**src/rtl/bcd_to_binary.sv**
```systemverilog
// Serial BCD-to-binary converter (reverse double-dabble): 8 BCD digits in, binary value out
// after 32 shift/correct steps, using a start/ready/done handshake.
module bcd_to_binary #(
  parameter int BIN_W = 27
) (
  input  logic             clk,
  input  logic             rst,
  input  logic             start,
  input  logic [3:0]       digit7,
  input  logic [3:0]       digit6,
  input  logic [3:0]       digit5,
  input  logic [3:0]       digit4,
  input  logic [3:0]       digit3,
  input  logic [3:0]       digit2,
  input  logic [3:0]       digit1,
  input  logic [3:0]       digit0,
  output logic             ready,
  output logic             done,
  output logic             err,
  output logic [BIN_W-1:0] binaryValue
);

  typedef enum logic [1:0] {
    IDLE   = 2'd0,
    SHIFT  = 2'd1,
    FINISH = 2'd2
  } state_t;

  state_t      state, state_next;
  logic [63:0] sr;
  logic [63:0] shifted;
  logic [63:0] stepped;
  logic [5:0]  cnt;
  logic        err_pend;
  logic [31:0] digits_in;
  logic        bad_digit;
  logic [BIN_W-1:0] bin_res;

  assign digits_in = {digit7, digit6, digit5, digit4, digit3, digit2, digit1, digit0};

  always_comb begin
    bad_digit = 1'b0;
    for (int unsigned i = 0; i < 8; i++) begin
      if (digits_in[4*i +: 4] > 4'd9) bad_digit = 1'b1;
    end
  end

  // One reverse double-dabble step: shift right, then pull each BCD nibble >= 8 back by 3.
  always_comb begin
    shifted = sr >> 1;
    stepped = shifted;
    for (int unsigned i = 0; i < 8; i++) begin
      if (shifted[32 + 4*i + 3]) stepped[32 + 4*i +: 4] = shifted[32 + 4*i +: 4] - 4'd3;
    end
  end

  generate
    if (BIN_W > 32) begin : g_wide
      assign bin_res = {{(BIN_W-32){1'b0}}, sr[31:0]};
    end else begin : g_narrow
      assign bin_res = sr[BIN_W-1:0];
    end
  endgenerate

  always_comb begin
    state_next = state;
    unique case (state)
      IDLE:    if (start) state_next = bad_digit ? FINISH : SHIFT;
      SHIFT:   if (cnt == 6'd31) state_next = FINISH;
      FINISH:  state_next = IDLE;
      default: state_next = IDLE;
    endcase
  end

  always_ff @(posedge clk or negedge rst) begin
    if (!rst) begin
      state       <= IDLE;
      sr          <= '0;
      cnt         <= '0;
      err_pend    <= 1'b0;
      ready       <= 1'b1;
      done        <= 1'b0;
      err         <= 1'b0;
      binaryValue <= '0;
    end else begin
      state <= state_next;
      done  <= 1'b0;
      unique case (state)
        IDLE: begin
          if (start) begin
            sr       <= {digits_in, 32'd0};
            cnt      <= '0;
            err_pend <= bad_digit;
            ready    <= 1'b0;
          end
        end
        SHIFT: begin
          sr  <= stepped;
          cnt <= cnt + 6'd1;
        end
        FINISH: begin
          binaryValue <= err_pend ? '0 : bin_res;
          err         <= err_pend;
          done        <= 1'b1;
          ready       <= 1'b1;
        end
        default: ;
      endcase
    end
  end

endmodule
```
**config.mk**
```make
export PLATFORM = asap7
export DESIGN_NAME = bcd_to_binary
export DESIGN_NICKNAME = d
export VERILOG_FILES = /design/src/rtl/bcd_to_binary.sv
export SDC_FILE = /design/constraint.sdc
export NUM_CORES = 1
export LEC_CHECK = 0
export BUFFER_PORTS_ARGS = -buffer_cell BUFx2_ASAP7_75t_R
export CAP_MARGIN = 20
export CORE_ASPECT_RATIO = 1.5
export CORE_MARGIN = 0.75
export CORE_UTILIZATION = 35
export CORNER = TC
export CTS_BUF_LIST = BUFx16f_ASAP7_75t_R
export CTS_CLUSTER_SIZE = 28
export DETAILED_ROUTE_END_ITERATION = 10
export PLACE_DENSITY = 0.66
export SLEW_MARGIN = 20
export SYNTH_ARGS = -nofsm -noshare
export SYNTH_HDL_FRONTEND = slang
export SYNTH_SLANG_ARGS = --single-unit
```
**constraint.sdc**
```tcl
# times in ps, capacitances in fF
create_clock -name clk -period 390 [get_ports clk]
set_clock_uncertainty 15 [all_clocks]
set_input_delay 0 -clock clk [delete_from_list [all_inputs] [get_ports clk]]
set_output_delay 0 -clock clk [all_outputs]
set_load 3 [all_outputs]
```
# Word-level counts from Yosys, hierarchy flattened
# Cells that the tools add are included.
# word_totals
ff_bits	103
input_bits	35
out_inout_bits	30
word_cells	63
# classes
n_addsub	8
order_cmp	8
n_eq_ne	5
mux	27
reduce_logical	7
# ops
operator	n
$pmux W64 S2	1
$mux W64	1
$gt A4 B4 Y1 const B	8
$mux W4	7
$sub A4 B2 Y4 const B	7
$mux W27	1
$pmux W6 S2	1
$mux W1	10
$reduce_and A2 Y1	4
$add A6 B1 Y6 const B	1
$eq A6 B5 Y1 const B	1
$mux W2	3
$mux W6	1
$ne A2 B2 Y1 const B	2
$pmux W2 S2	1
$reduce_bool A2 Y1	2
$eq A2 B1 Y1 const B	1
$eq A2 B2 Y1 const B	1
$logic_not A2 Y1	1
$pmux W1 S2	1

# Depth between registers and ports, before layout
# Gate-level depths: netlist (run 1).
# depth
depth_word	12
depth_mapped	6
ltp_nobuf	4

# Least setup slack after synthesis (run 1)
# OpenSTA, ideal clock, no wires.
# synth_timing
path_type	register to register
start	register state[1]
end	register sr[52]
setup_time_ps	26.4
arrival_time_ps	204.1
required_ps	348.6
slack_ps	144.4
path_stages_with_launch	7
period_less_slack_ps	245.6
cell_sequence	DFFASRHQNx1 -> BUFx6f -> AND2x4 -> AO21x1 -> BUFx3 -> OA211x2 -> AOI21x1
# synth_between
elab_chain_len	3
elab_cells_between_ends	6
# synth_rtl
element	line	text
from (decl)	29	state_t state, state_next;
from (signal assigned)	86	state <= state_next;
$eq A2 B1 Y1 / $logic_not A2 Y1 (equally long branches)	88	unique case (state)
$reduce_bool A2 Y1 (no line) / $ne A2 B2 Y1 (equally long branches)	-	
$reduce_and A2 Y1 (no line)	-	
to (signal assigned)	91	sr <= {digits_in, 32'd0};
to (signal assigned)	98	sr <= stepped;
to (decl)	30	logic [63:0] sr;
# Several ways; a longest one is shown, not always the timed one.
# A chain may end at the register's enable or synchronous reset.

# Worst setup path after layout (run 1)
# layout_timing
start	register state[1]
end	register cnt[0]
# layout_between
elab_chain_len	3
elab_cells_between_ends	6
# layout_rtl
element	line	text
$eq A2 B1 Y1 / $logic_not A2 Y1 (equally long branches)	88	
$reduce_bool A2 Y1 (no line) / $ne A2 B2 Y1 (equally long branches)	-	
$reduce_and A2 Y1 (no line)	-	
to (signal assigned)	99	cnt <= cnt + 6'd1;
to (decl)	33	logic [5:0] cnt;
# Several ways; a longest one is shown, not always the timed one.

==> summary.txt, run 1 <==
Setup path
  – Crit end category: register
  – Startpoint Class: register
  – Max FO, Critical Path: 34
  – CP required: 405 ps
  – Setup CP Type: reg -> reg
  – Worst path arrival time: roughly 340 ps

STA
  – Final WS setup: 61.3 ps
  – Final Hold Viols: 0
  – Worst-margin pin slew: roughly 190 ps
  – Setup TNS: 0 ps
  – Crit path time final: 329 ps
  – Crit share post-route: 84.3%
  – RSZ-0062 raised after global routing: false
  – Hold_ws: 1.28 ps
  – Slew Viols, Final: 0
  – Setup violations, final: 0
  – F_max: 3040 MHz
  – Max_slew headroom: 40.5%

Run status
  – Status: completed

Synth
  – Top FF cell, synth: DFFASRHQNx1
  – Async SR Flop Fraction: 100%
  – Post-synthesis adder-cell area fraction: 0%
  – Largest family of logic cells by synthesized area: compound AO/OA/AOI/OAI gates
  – Post-synthesis compound-gate area fraction: 26.4%
  – Xor/xnor share of the synthesized area: between 1.5 and 2%
  – Cells after Synth: ~450
  – Simple-Gate Fraction of Synth Area: 12.2%
  – Mapped Area: between 70 and 80 um2
  – Mapped Avg Cell Area: ~0.16 um2
  – Yosys warning count: 1
  – Sequential share of the synthesized area: 53.0%
  – Yosys cell types: 30
  – #FFs+latches synth: around 100

Global route
  – Global routing usage on M4: 1.82%
  – Grt total ovfl: 0
  – Vias in the first global route: 5213
  – GRT Overall Usage: 7.32%
  – Largest net degree at the start of global routing: between 50 and 60
  – Global-route track usage on M2: 15.4%
  – First-pass GRT wire length: around 2500 um
  – Busiest layer in global routing: M3
  – M3 Use GR: 16.5%

Clock network
  – Reg clk slew, reported paths: 14 ps
  – CTS tree: built
  – Max Root-Sink Buffers: 2
  – Root Driver: BUFx16f
  – H-tree levels: 3
  – Cts bufs inserted: 9
  – Worst skew pair latency: ~49 ps
  – Sink Count: between 100 and 150
  – Post-CTS Setup Repair Bufs: 0

Die
  – Core box area: 208 um2
  – Row count: 65
  – Chip height: around 19 um
  – Initial core utilization: 35.5%
  – I/O pin count: 65
  – Chip Width: approximately 13 um
  – Die footprint: 257 um2

Power and ir drop
  – Worst VDD drop: 2.63 mV
  – PD cells: 5500 nW/um2
  – LEAKAGE: 74.9 nW

Route
  – DR vias/cell: 6.27
  – Final antenna-violating net count: 0
  – Via count: 5265
  – Routed wl M3: 815 um
  – Iteration count of the initial detailed-routing pass: 4
  – Routed length per instance: 1.74 um
  – Post-Route WL: 1460 um
  – M4 WL: 104 um
  – M2 wire length: 520 um
  – Residual DRC: 0
  – DRT iter0 DRCs: 71

Placed design
  – IO buf count: 64
  – Post-DP HPWL: 984 um
  – Routability Congestion: 0.515
  – Pre-CTS WS: 63.3 ps
  – Post-DP Area: about 85 um2

Final layout
  – Finished Cell Area: 97.0 um2
  – Synthesis-to-layout area growth: 31.6%
  – End-of-flow core utilization: 46.7%
  – Layout Nets: 740
  – Ratio of cells with drive above 1 in the final layout: 34.8%
  – Ant diodes: 0

Job
  – Max-capacitance violation count: 0

Hold path
  – Hold Crit Class: in -> reg
==> cell usage in the layout, fill, tap and decap left out, drive strengths merged <==
master       n
OAI21       32
NOR2        17
OA21        11
OR2         11
NAND2        8
AO221        7
OA222        1
AOI21       18
AND3         5
OR5          1
TIEHI      103
OA211       19
NAND3        6
OR4          7
OR3         31
INV         64
AND2         8
BUF        177
AOI22        7
OAI22       32
DFFASRHQN  103
AO32         1
AOI221       6
CKINVDC      3
AO21        24
XNOR2        8
==> worst paths after layout <==
kind,start,to,slack [ps],depth (start not counted)
worst max register to register,state[1],cnt[0],61,5
worst min-delay path,digit0[3],sr[35],1,4
worst min register to register,binaryValue[26],binaryValue[26],41,1
min in group asynchronous,rst,ready,13,6
worst max-delay path,state[1],cnt[0],61,5
max in group asynchronous,rst,binaryValue[0],255,8
==> layer usage <==
| layer | share of wire (%) | up-vias |
|---|---|---|
| M1 | - | 1979 |
| M2 | 36 | 2993 |
| M3 | 56 | 261 |
| M4 | 7.1 | 32 |
| M5 | 1.6 | 0 |
| M6 | 0 | 0 |
| M7 | 0 | - |
==> synthesized netlist by cell type, drive strengths merged, types with 5 or more instances <==
master | instances | area share, %
DFFASRHQN | 103 | 53
INV | 60 | 3.6
OAI21 | 32 | 5.1
OAI22 | 32 | 6.3
OR3 | 31 | 3.7
BUF | 28 | 3.0
AO21 | 24 | 2.8
OA211 | 19 | 3.0
AOI21 | 18 | 2.8
NOR2 | 17 | 2.0
OA21 | 11 | 1.5
OR2 | 11 | 1.3
AND2 | 8 | 1.0
NAND2 | 8 | 1.1
XNOR2 | 8 | 1.7
AO221 | 7 | 1.4
AOI22 | 7 | 1.4
OR4 | 7 | 0.97
AOI221 | 6 | 1.7
NAND3 | 6 | 1.3
AND3 | 5 | 0.59
==> kinds of logic after synthesis <==
| family | Yosys count |
|---|---|
| and+or+nand+nor | 94 |
| buffers and inverters | 88 |
| xor gates and xnor gates | 8 |
| DFF | 103 |
| AOI/OAI and AO/OA | 158 |
| other | 1 |
==> metrics by stage <==
stage	power (mW)	instances
after floorplan	0.194	554
after global placement	0.208	728
after detailed placement	0.208	728
after CTS	0.534	838
after global routing	0.549	840
final	0.534	840
==> report_power, final <==
group	internal, mW	total [mW]	switching [mW]	leakage, nW
Combinational	0.0189	0.0419	0.0229	54.1
Clock	0.173	0.314	0.141	5.74
Sequential	0.178	0.178	0	15.1
==> final cells by class <==
class                           instances  area [um2]
Fill cell                            1024         111
Sequential cell                       103        39.0
Multi-Input combinational cell        260        29.8
Timing Repair Buffer                  168        12.9
Tie cell                              103        4.51
Tap cell                              130        3.79
Clock buffer                            9        2.89
Inverter                               60        2.65
Clock inverter                          7        1.44
==> critical path, stage by stage, from the launching register on <==
cell         delay [ps]
DFFASRHQNx1          92
AND2x4               47
AO21x2               54
BUFx6f               44
NOR2x1               19
AO21x1               20
==> sequential cells by signal, summed over array words and instances, names as in the netlist <==
register / cells
err: 1
ready: 1
cnt: 6
state: 2
done: 1
err_pend: 1
binaryValue: 27
sr: 64
==> timing repair <==
action / in CTS / in global routing
hold buffers: 94 / 0
resized for setup: 0 / 0
endpoints found under the hold margin: 85 / 0
No activity file was read; power rests on OpenSTA's default activity.
==> run 2: changes to the inputs <==
==> constraint.sdc (replaced) <==
# times in ps, capacitances in fF
create_clock -name clk -period 340 [get_ports clk]
set_clock_uncertainty 15 [all_clocks]
set_input_delay 0 -clock clk [delete_from_list [all_inputs] [get_ports clk]]
set_output_delay 0 -clock clk [all_outputs]
set_load 3 [all_outputs]
==> summary.txt, run 2 (synthesis results as in run 1) <==
Placed design
  – Routability Congestion: 0.505
  – IO buf count: 64
  – Post-DP HPWL: 1000 um

STA
  – Max_slew headroom: 38.9%
  – Final Hold Viols: 0
  – F_max: 3390 MHz
  – RSZ-0062 raised after global routing: false
  – Crit path time final: roughly 300 ps
  – Slew Viols, Final: 0
  – Setup violations, final: 0
  – Worst-margin pin slew: 196 ps
  – Crit share post-route: 86.7%
  – Setup TNS: 0 ps

Final layout
  – Ratio of cells with drive above 1 in the final layout: 35.0%
  – Max reg flops: 64
  – Synthesis-to-layout area growth: 31.8%
  – Top reg by flops: sr
  – Layout Nets: between 700 and 800
  – Fillcell total: 997
  – Ant diodes: 0
  – Biggest regs: sr x64, binaryValue x27, cnt x6
  – Commonest non-fill, non-tap cell in the layout: BUFx2
  – Most frequent cells in the layout: BUFx2 (155), DFFASRHQNx1 (103), TIEHIx1 (103)

Clock network
  – Post-CTS Setup Repair Bufs: 0
  – Worst skew pair latency: a little under 50 ps
  – Reg clk slew, reported paths: roughly 15 ps
  – Sink Count: 103
  – Root Driver: BUFx16f
  – Cts bufs inserted: 9
  – Max Root-Sink Buffers: 2
  – H-tree levels: 3
  – CTS tree: built

Global route
  – GRT Overall Usage: 7.29%
  – Vias in the first global route: between 5k and 6k
  – Grt total ovfl: 0
  – First-pass GRT wire length: 2440 um
  – Largest net degree at the start of global routing: 43

Hold path
  – Hold Crit Class: in -> reg

Route
  – DR vias/cell: 6.26
  – Post-Route WL: 1460 um
  – Routed length per instance: 1.74 um
  – Via count: 5268
  – Final antenna-violating net count: 0
  – DRT iter0 DRCs: 75
  – Residual DRC: 0
  – Iteration count of the initial detailed-routing pass: 4

Setup path
  – Critical path's largest stage delay: between 70 and 80 ps
  – Worst path top cell family by delay: compound AO/OA/AOI/OAI gates
  – Crit end category: register
  – Setup CP Type: reg -> reg
  – Max stage delay cell, worst path: DFFASRHQNx1
  – Max FO, Critical Path: 32
  – CP required: between 300 and 400 ps
  – Buf+Inv Stages, Crit Path: 1
  – R2r setup slk: 45 ps
  – Worst path arrival time: 304 ps
  – CP Cell Sequence: AND2x4, AO21x2, BUFx6f, OAI22x1
  – Startpoint Class: register

Die
  – Chip height: 19.3 um
  – Row count: 65
  – Chip Width: 13.3 um
  – Die footprint: between 200 and 300 um2
  – Initial core utilization: 35.5%
  – Core box area: between 200 and 250 um2
  – I/O pin count: 65

Power and ir drop
  – LEAKAGE: between 70 and 80 nW
  – PD cells: between 6000 and 7000 nW/um2
  – Worst VDD drop: ~3.0 mV
  – Total design power: 0.602 mW

Job
  – Max-capacitance violation count: 0

Run status
  – Status: completed
-- run 2: cell type report --
class                           count  area [um2]  share of cell area [%]
Tie cell                          103        4.51                    4.64
Multi-Input combinational cell    260        29.8                    30.6
Clock buffer                        9        2.89                    2.97
Inverter                           60        2.65                    2.73
Timing Repair Buffer              170        12.9                    13.3
Clock inverter                      7        1.59                    1.64
Tap cell                          130        3.79                    3.90
Sequential cell                   103        39.0                    40.2
-- run 2: path summary, 6_finish.rpt --
kind / start / depth (start not counted) / to
max reg2reg: state[1] / 4 / sr[19]
min reg2reg: binaryValue[14] / 1 / binaryValue[14]
max: state[1] / 4 / sr[19]
min: digit0[3] / 4 / sr[35]
max in group asynchronous: rst / 5 / ready
min in group asynchronous: rst / 5 / done
-- run 2: where the power goes --
group | internal (mW) | leakage, nW | switching, mW
Sequential | 0.204 | 15.1 | 0
Combinational | 0.0197 | 54.8 | 0.0255
Clock | 0.196 | 5.54 | 0.157
-- run 2: timing repair --
action                                 4_1_cts  5_1_grt
endpoints found under the hold margin       76        0
resized for setup                            0        0
hold buffers                                92        0
-- run 2: through the flow --
step                hold slack (ps)  cell area, um2  instances  worst slack, ps  util, %
floorplan                     -41.7            78.2        554             94.4        -
global placement               5.95            85.9        734             58.6     41.4
detailed placement             7.41            85.9        734             56.7     41.4
CTS                            1.41            97.1        842             48.5     46.8
global route                   3.52            97.1        842             39.1     46.8
finish                         2.65            97.1        842             45.2     46.8
-- run 2: worst register-to-register path, delay by kind of cell (launching register included) --
family / cells / stage delay [ps]
compound gates: 2 / 91
buf+inv: 1 / 51
flops: 1 / 74
simple gates: 1 / 39
-- run 2: layer usage --
layer | GRT usage, % | vias to the layer above | share of wire, % | wire [um]
M1 | - | 1983 | - | -
M2 | 14.6 | 2980 | 35 | 505
M3 | 17.0 | 272 | 56 | 813
M4 | 1.65 | 33 | 7.5 | 109
M5 | 1.93 | 0 | 2.3 | 33
M6 | 0 | 0 | 0 | 0
M7 | 0 | - | 0 | 0
==> run 3: changes to the inputs <==
--- a/config.mk
+++ b/config.mk
@@ -7,7 +7,6 @@
 export LEC_CHECK = 0
 export BUFFER_PORTS_ARGS = -buffer_cell BUFx2_ASAP7_75t_R
 export CAP_MARGIN = 20
-export CORE_ASPECT_RATIO = 1.5
 export CORE_MARGIN = 0.75
 export CORE_UTILIZATION = 35
 export CORNER = TC
==> summary.txt, run 3 (synthesis results as in run 1) <==
Run status
  – Status: completed

Clock network
  – Reg clk slew, reported paths: between 10 and 15 ps
  – H-tree levels: 3
  – Max Root-Sink Buffers: 2
  – CTS tree: built
  – Cts bufs inserted: 9
  – Root Driver: BUFx16f
  – Post-CTS Setup Repair Bufs: 0
  – Worst skew pair latency: ~48 ps
  – Sink Count: 103

Setup path
  – CP Capture Point: sr[37]
  – Critical R2R Launch: state[0]
  – Crit end category: register
  – Worst path arrival time: 298 ps
  – Worst r2r dst: sr[37]
  – Startpoint Class: register
  – R2R cell count: 5
  – R2r setup slk: 57 ps
  – CP Launch Point: state[0]
  – Setup CP Type: reg -> reg
  – CP required: 355 ps
  – Max FO, Critical Path: 10

Route
  – M4 WL: 118 um
  – Iteration count of the initial detailed-routing pass: 4
  – Routed length per instance: 1.85 um
  – M2 wire length: 564 um
  – DR vias/cell: 6.49
  – Post-Route WL: 1510 um
  – Residual DRC: 0
  – Via count: 5306
  – Routed wl M3: 793 um
  – DRT iter0 DRCs: 101
  – Final antenna-violating net count: 0

STA
  – Slew Viols, Final: 0
  – Setup violations, final: 0
  – Crit share post-route: 83.1%
  – Crit path time final: 283 ps
  – Final WS setup: around 57 ps
  – Setup TNS: 0 ps
  – F_max: 3540 MHz
  – RSZ-0062 raised after global routing: false
  – Worst-margin pin slew: about 180 ps
  – Max_slew headroom: 44.9%
  – Final Hold Viols: 0
  – Hold_ws: 1.67 ps

Placed design
  – Routability Congestion: 0.541
  – Pre-CTS WS: 64.0 ps
  – IO buf count: 64
  – Post-DP HPWL: 994 um

Power and ir drop
  – Sequential share of power: 33.6%
  – Int Pwr: 0.421 mW
  – Switching Share: 30.7%
  – Psw: 0.186 mW
  – PD cells: 6300 nW/um2
  – Worst VDD drop: ~2.8 mV
  – LEAKAGE: 75.0 nW
  – Clock share of power: 58.8%
  – Comb pwr share: 7.6%
  – Total design power: between 0.6 and 0.7 mW

Final layout
  – Top reg by flops: sr
  – Max reg flops: 64
  – End-of-flow core utilization: 46.5%
  – Ratio of cells with drive above 1 in the final layout: 34.8%
  – Commonest non-fill, non-tap cell in the layout: BUFx2
  – Most frequent cells in the layout: BUFx2 (155), DFFASRHQNx1 (103), TIEHIx1 (103)
  – Layout Nets: 742
  – Biggest regs: sr x64, binaryValue x27, cnt x6
  – Synthesis-to-layout area growth: 30.7%
  – Ant diodes: 0

Job
  – Max-capacitance violation count: 0

Hold path
  – Hold path start: digit0[2]
  – Hold Crit Class: in -> reg

Die
  – Chip height: 16.0 um
  – I/O pin count: 65
  – Core box area: 207 um2
  – Row count: 53
  – Die footprint: roughly 260 um2
  – Initial core utilization: 35.6%
  – Chip Width: 16.0 um

Global route
  – GRT Overall Usage: roughly 7.5%
  – Grt total ovfl: 0
  – Vias in the first global route: 5151
  – First-pass GRT wire length: 2530 um
  – Largest net degree at the start of global routing: 39
==> run 3: cell count changes in the layout (fill, tap and decap cells not counted) <==
cell,before,now
BUFx10,0,1
BUFx3,10,13
BUFx6f,5,1
CKINVDCx5p33,3,1
CKINVDCx6p67,1,2
CKINVDCx8,0,1
INVx1,58,59
INVx3,0,1
INVx4,2,0
INVx5,1,0
INVx6,0,1
==> run 3: area by class of cell <==
class	count	area (um2)
clock buffers	9	2.89
clock inverters	7	1.57
fillers	972	111
inverters	60	2.65
multi-input cells	260	29.8
flip-flops and latches	103	39.0
well taps	106	3.09
tie cells	103	4.51
repair buffers	170	12.8
==> run 3: power groups by stage <==
stage | Clock [mW] | Combinational, mW | Sequential, mW
global placement | 0 | 0.0307 | 0.209
floorplan | 0 | 0.0135 | 0.209
CTS | 0.360 | 0.0453 | 0.204
finish | 0.357 | 0.0460 | 0.204
global route | 0.371 | 0.0492 | 0.204
detailed placement | 0 | 0.0310 | 0.209
==> run 3: worst max-delay path, cell delays in order (launching register included) <==
cell and delay, ps:
DFFASRHQNx1 62, BUFx3 35, AND3x1 60, BUFx3 40, AO221x1 30, BUFx2 18
==> run 3: through the flow <==
step / area [um2] / instances
after global placement: 85.1 / 710
after CTS: 96.3 / 818
final: 96.3 / 818
after global routing: 96.3 / 818
after floorplan: 78.2 / 554
after detailed placement: 85.1 / 710
==> run 3: repair_timing <==
action,in CTS,in global routing
hold endpoints to repair,72,0
gates resized for setup,0,0
hold buffers,92,0
==> run 3: layer usage <==
metal  up-vias  part of all wire [%]  GRT usage (%)
M7           -                     0              0
M6           0                     0              0
M5           0                   2.3           2.01
M4          41                   7.8           1.68
M3         282                    52           15.6
M2        3000                    37           17.0
M1        1983                     -              -
==> run 3: worst min path at each step <==
| stage | end | slack, ps | depth (start not counted) |
|---|---|---|---|
| 3_5_place_dp | binaryValue[17] | 8 | 1 |
| 2_1_floorplan | ready | -42 | 0 |
| 6_report | sr[34] | 2 | 5 |
| 5_1_grt | sr[41] | 0.8 | 4 |
| 4_1_cts | sr[41] | 0.3 | 4 |
| 3_3_place_gp | done | 7 | 1 |
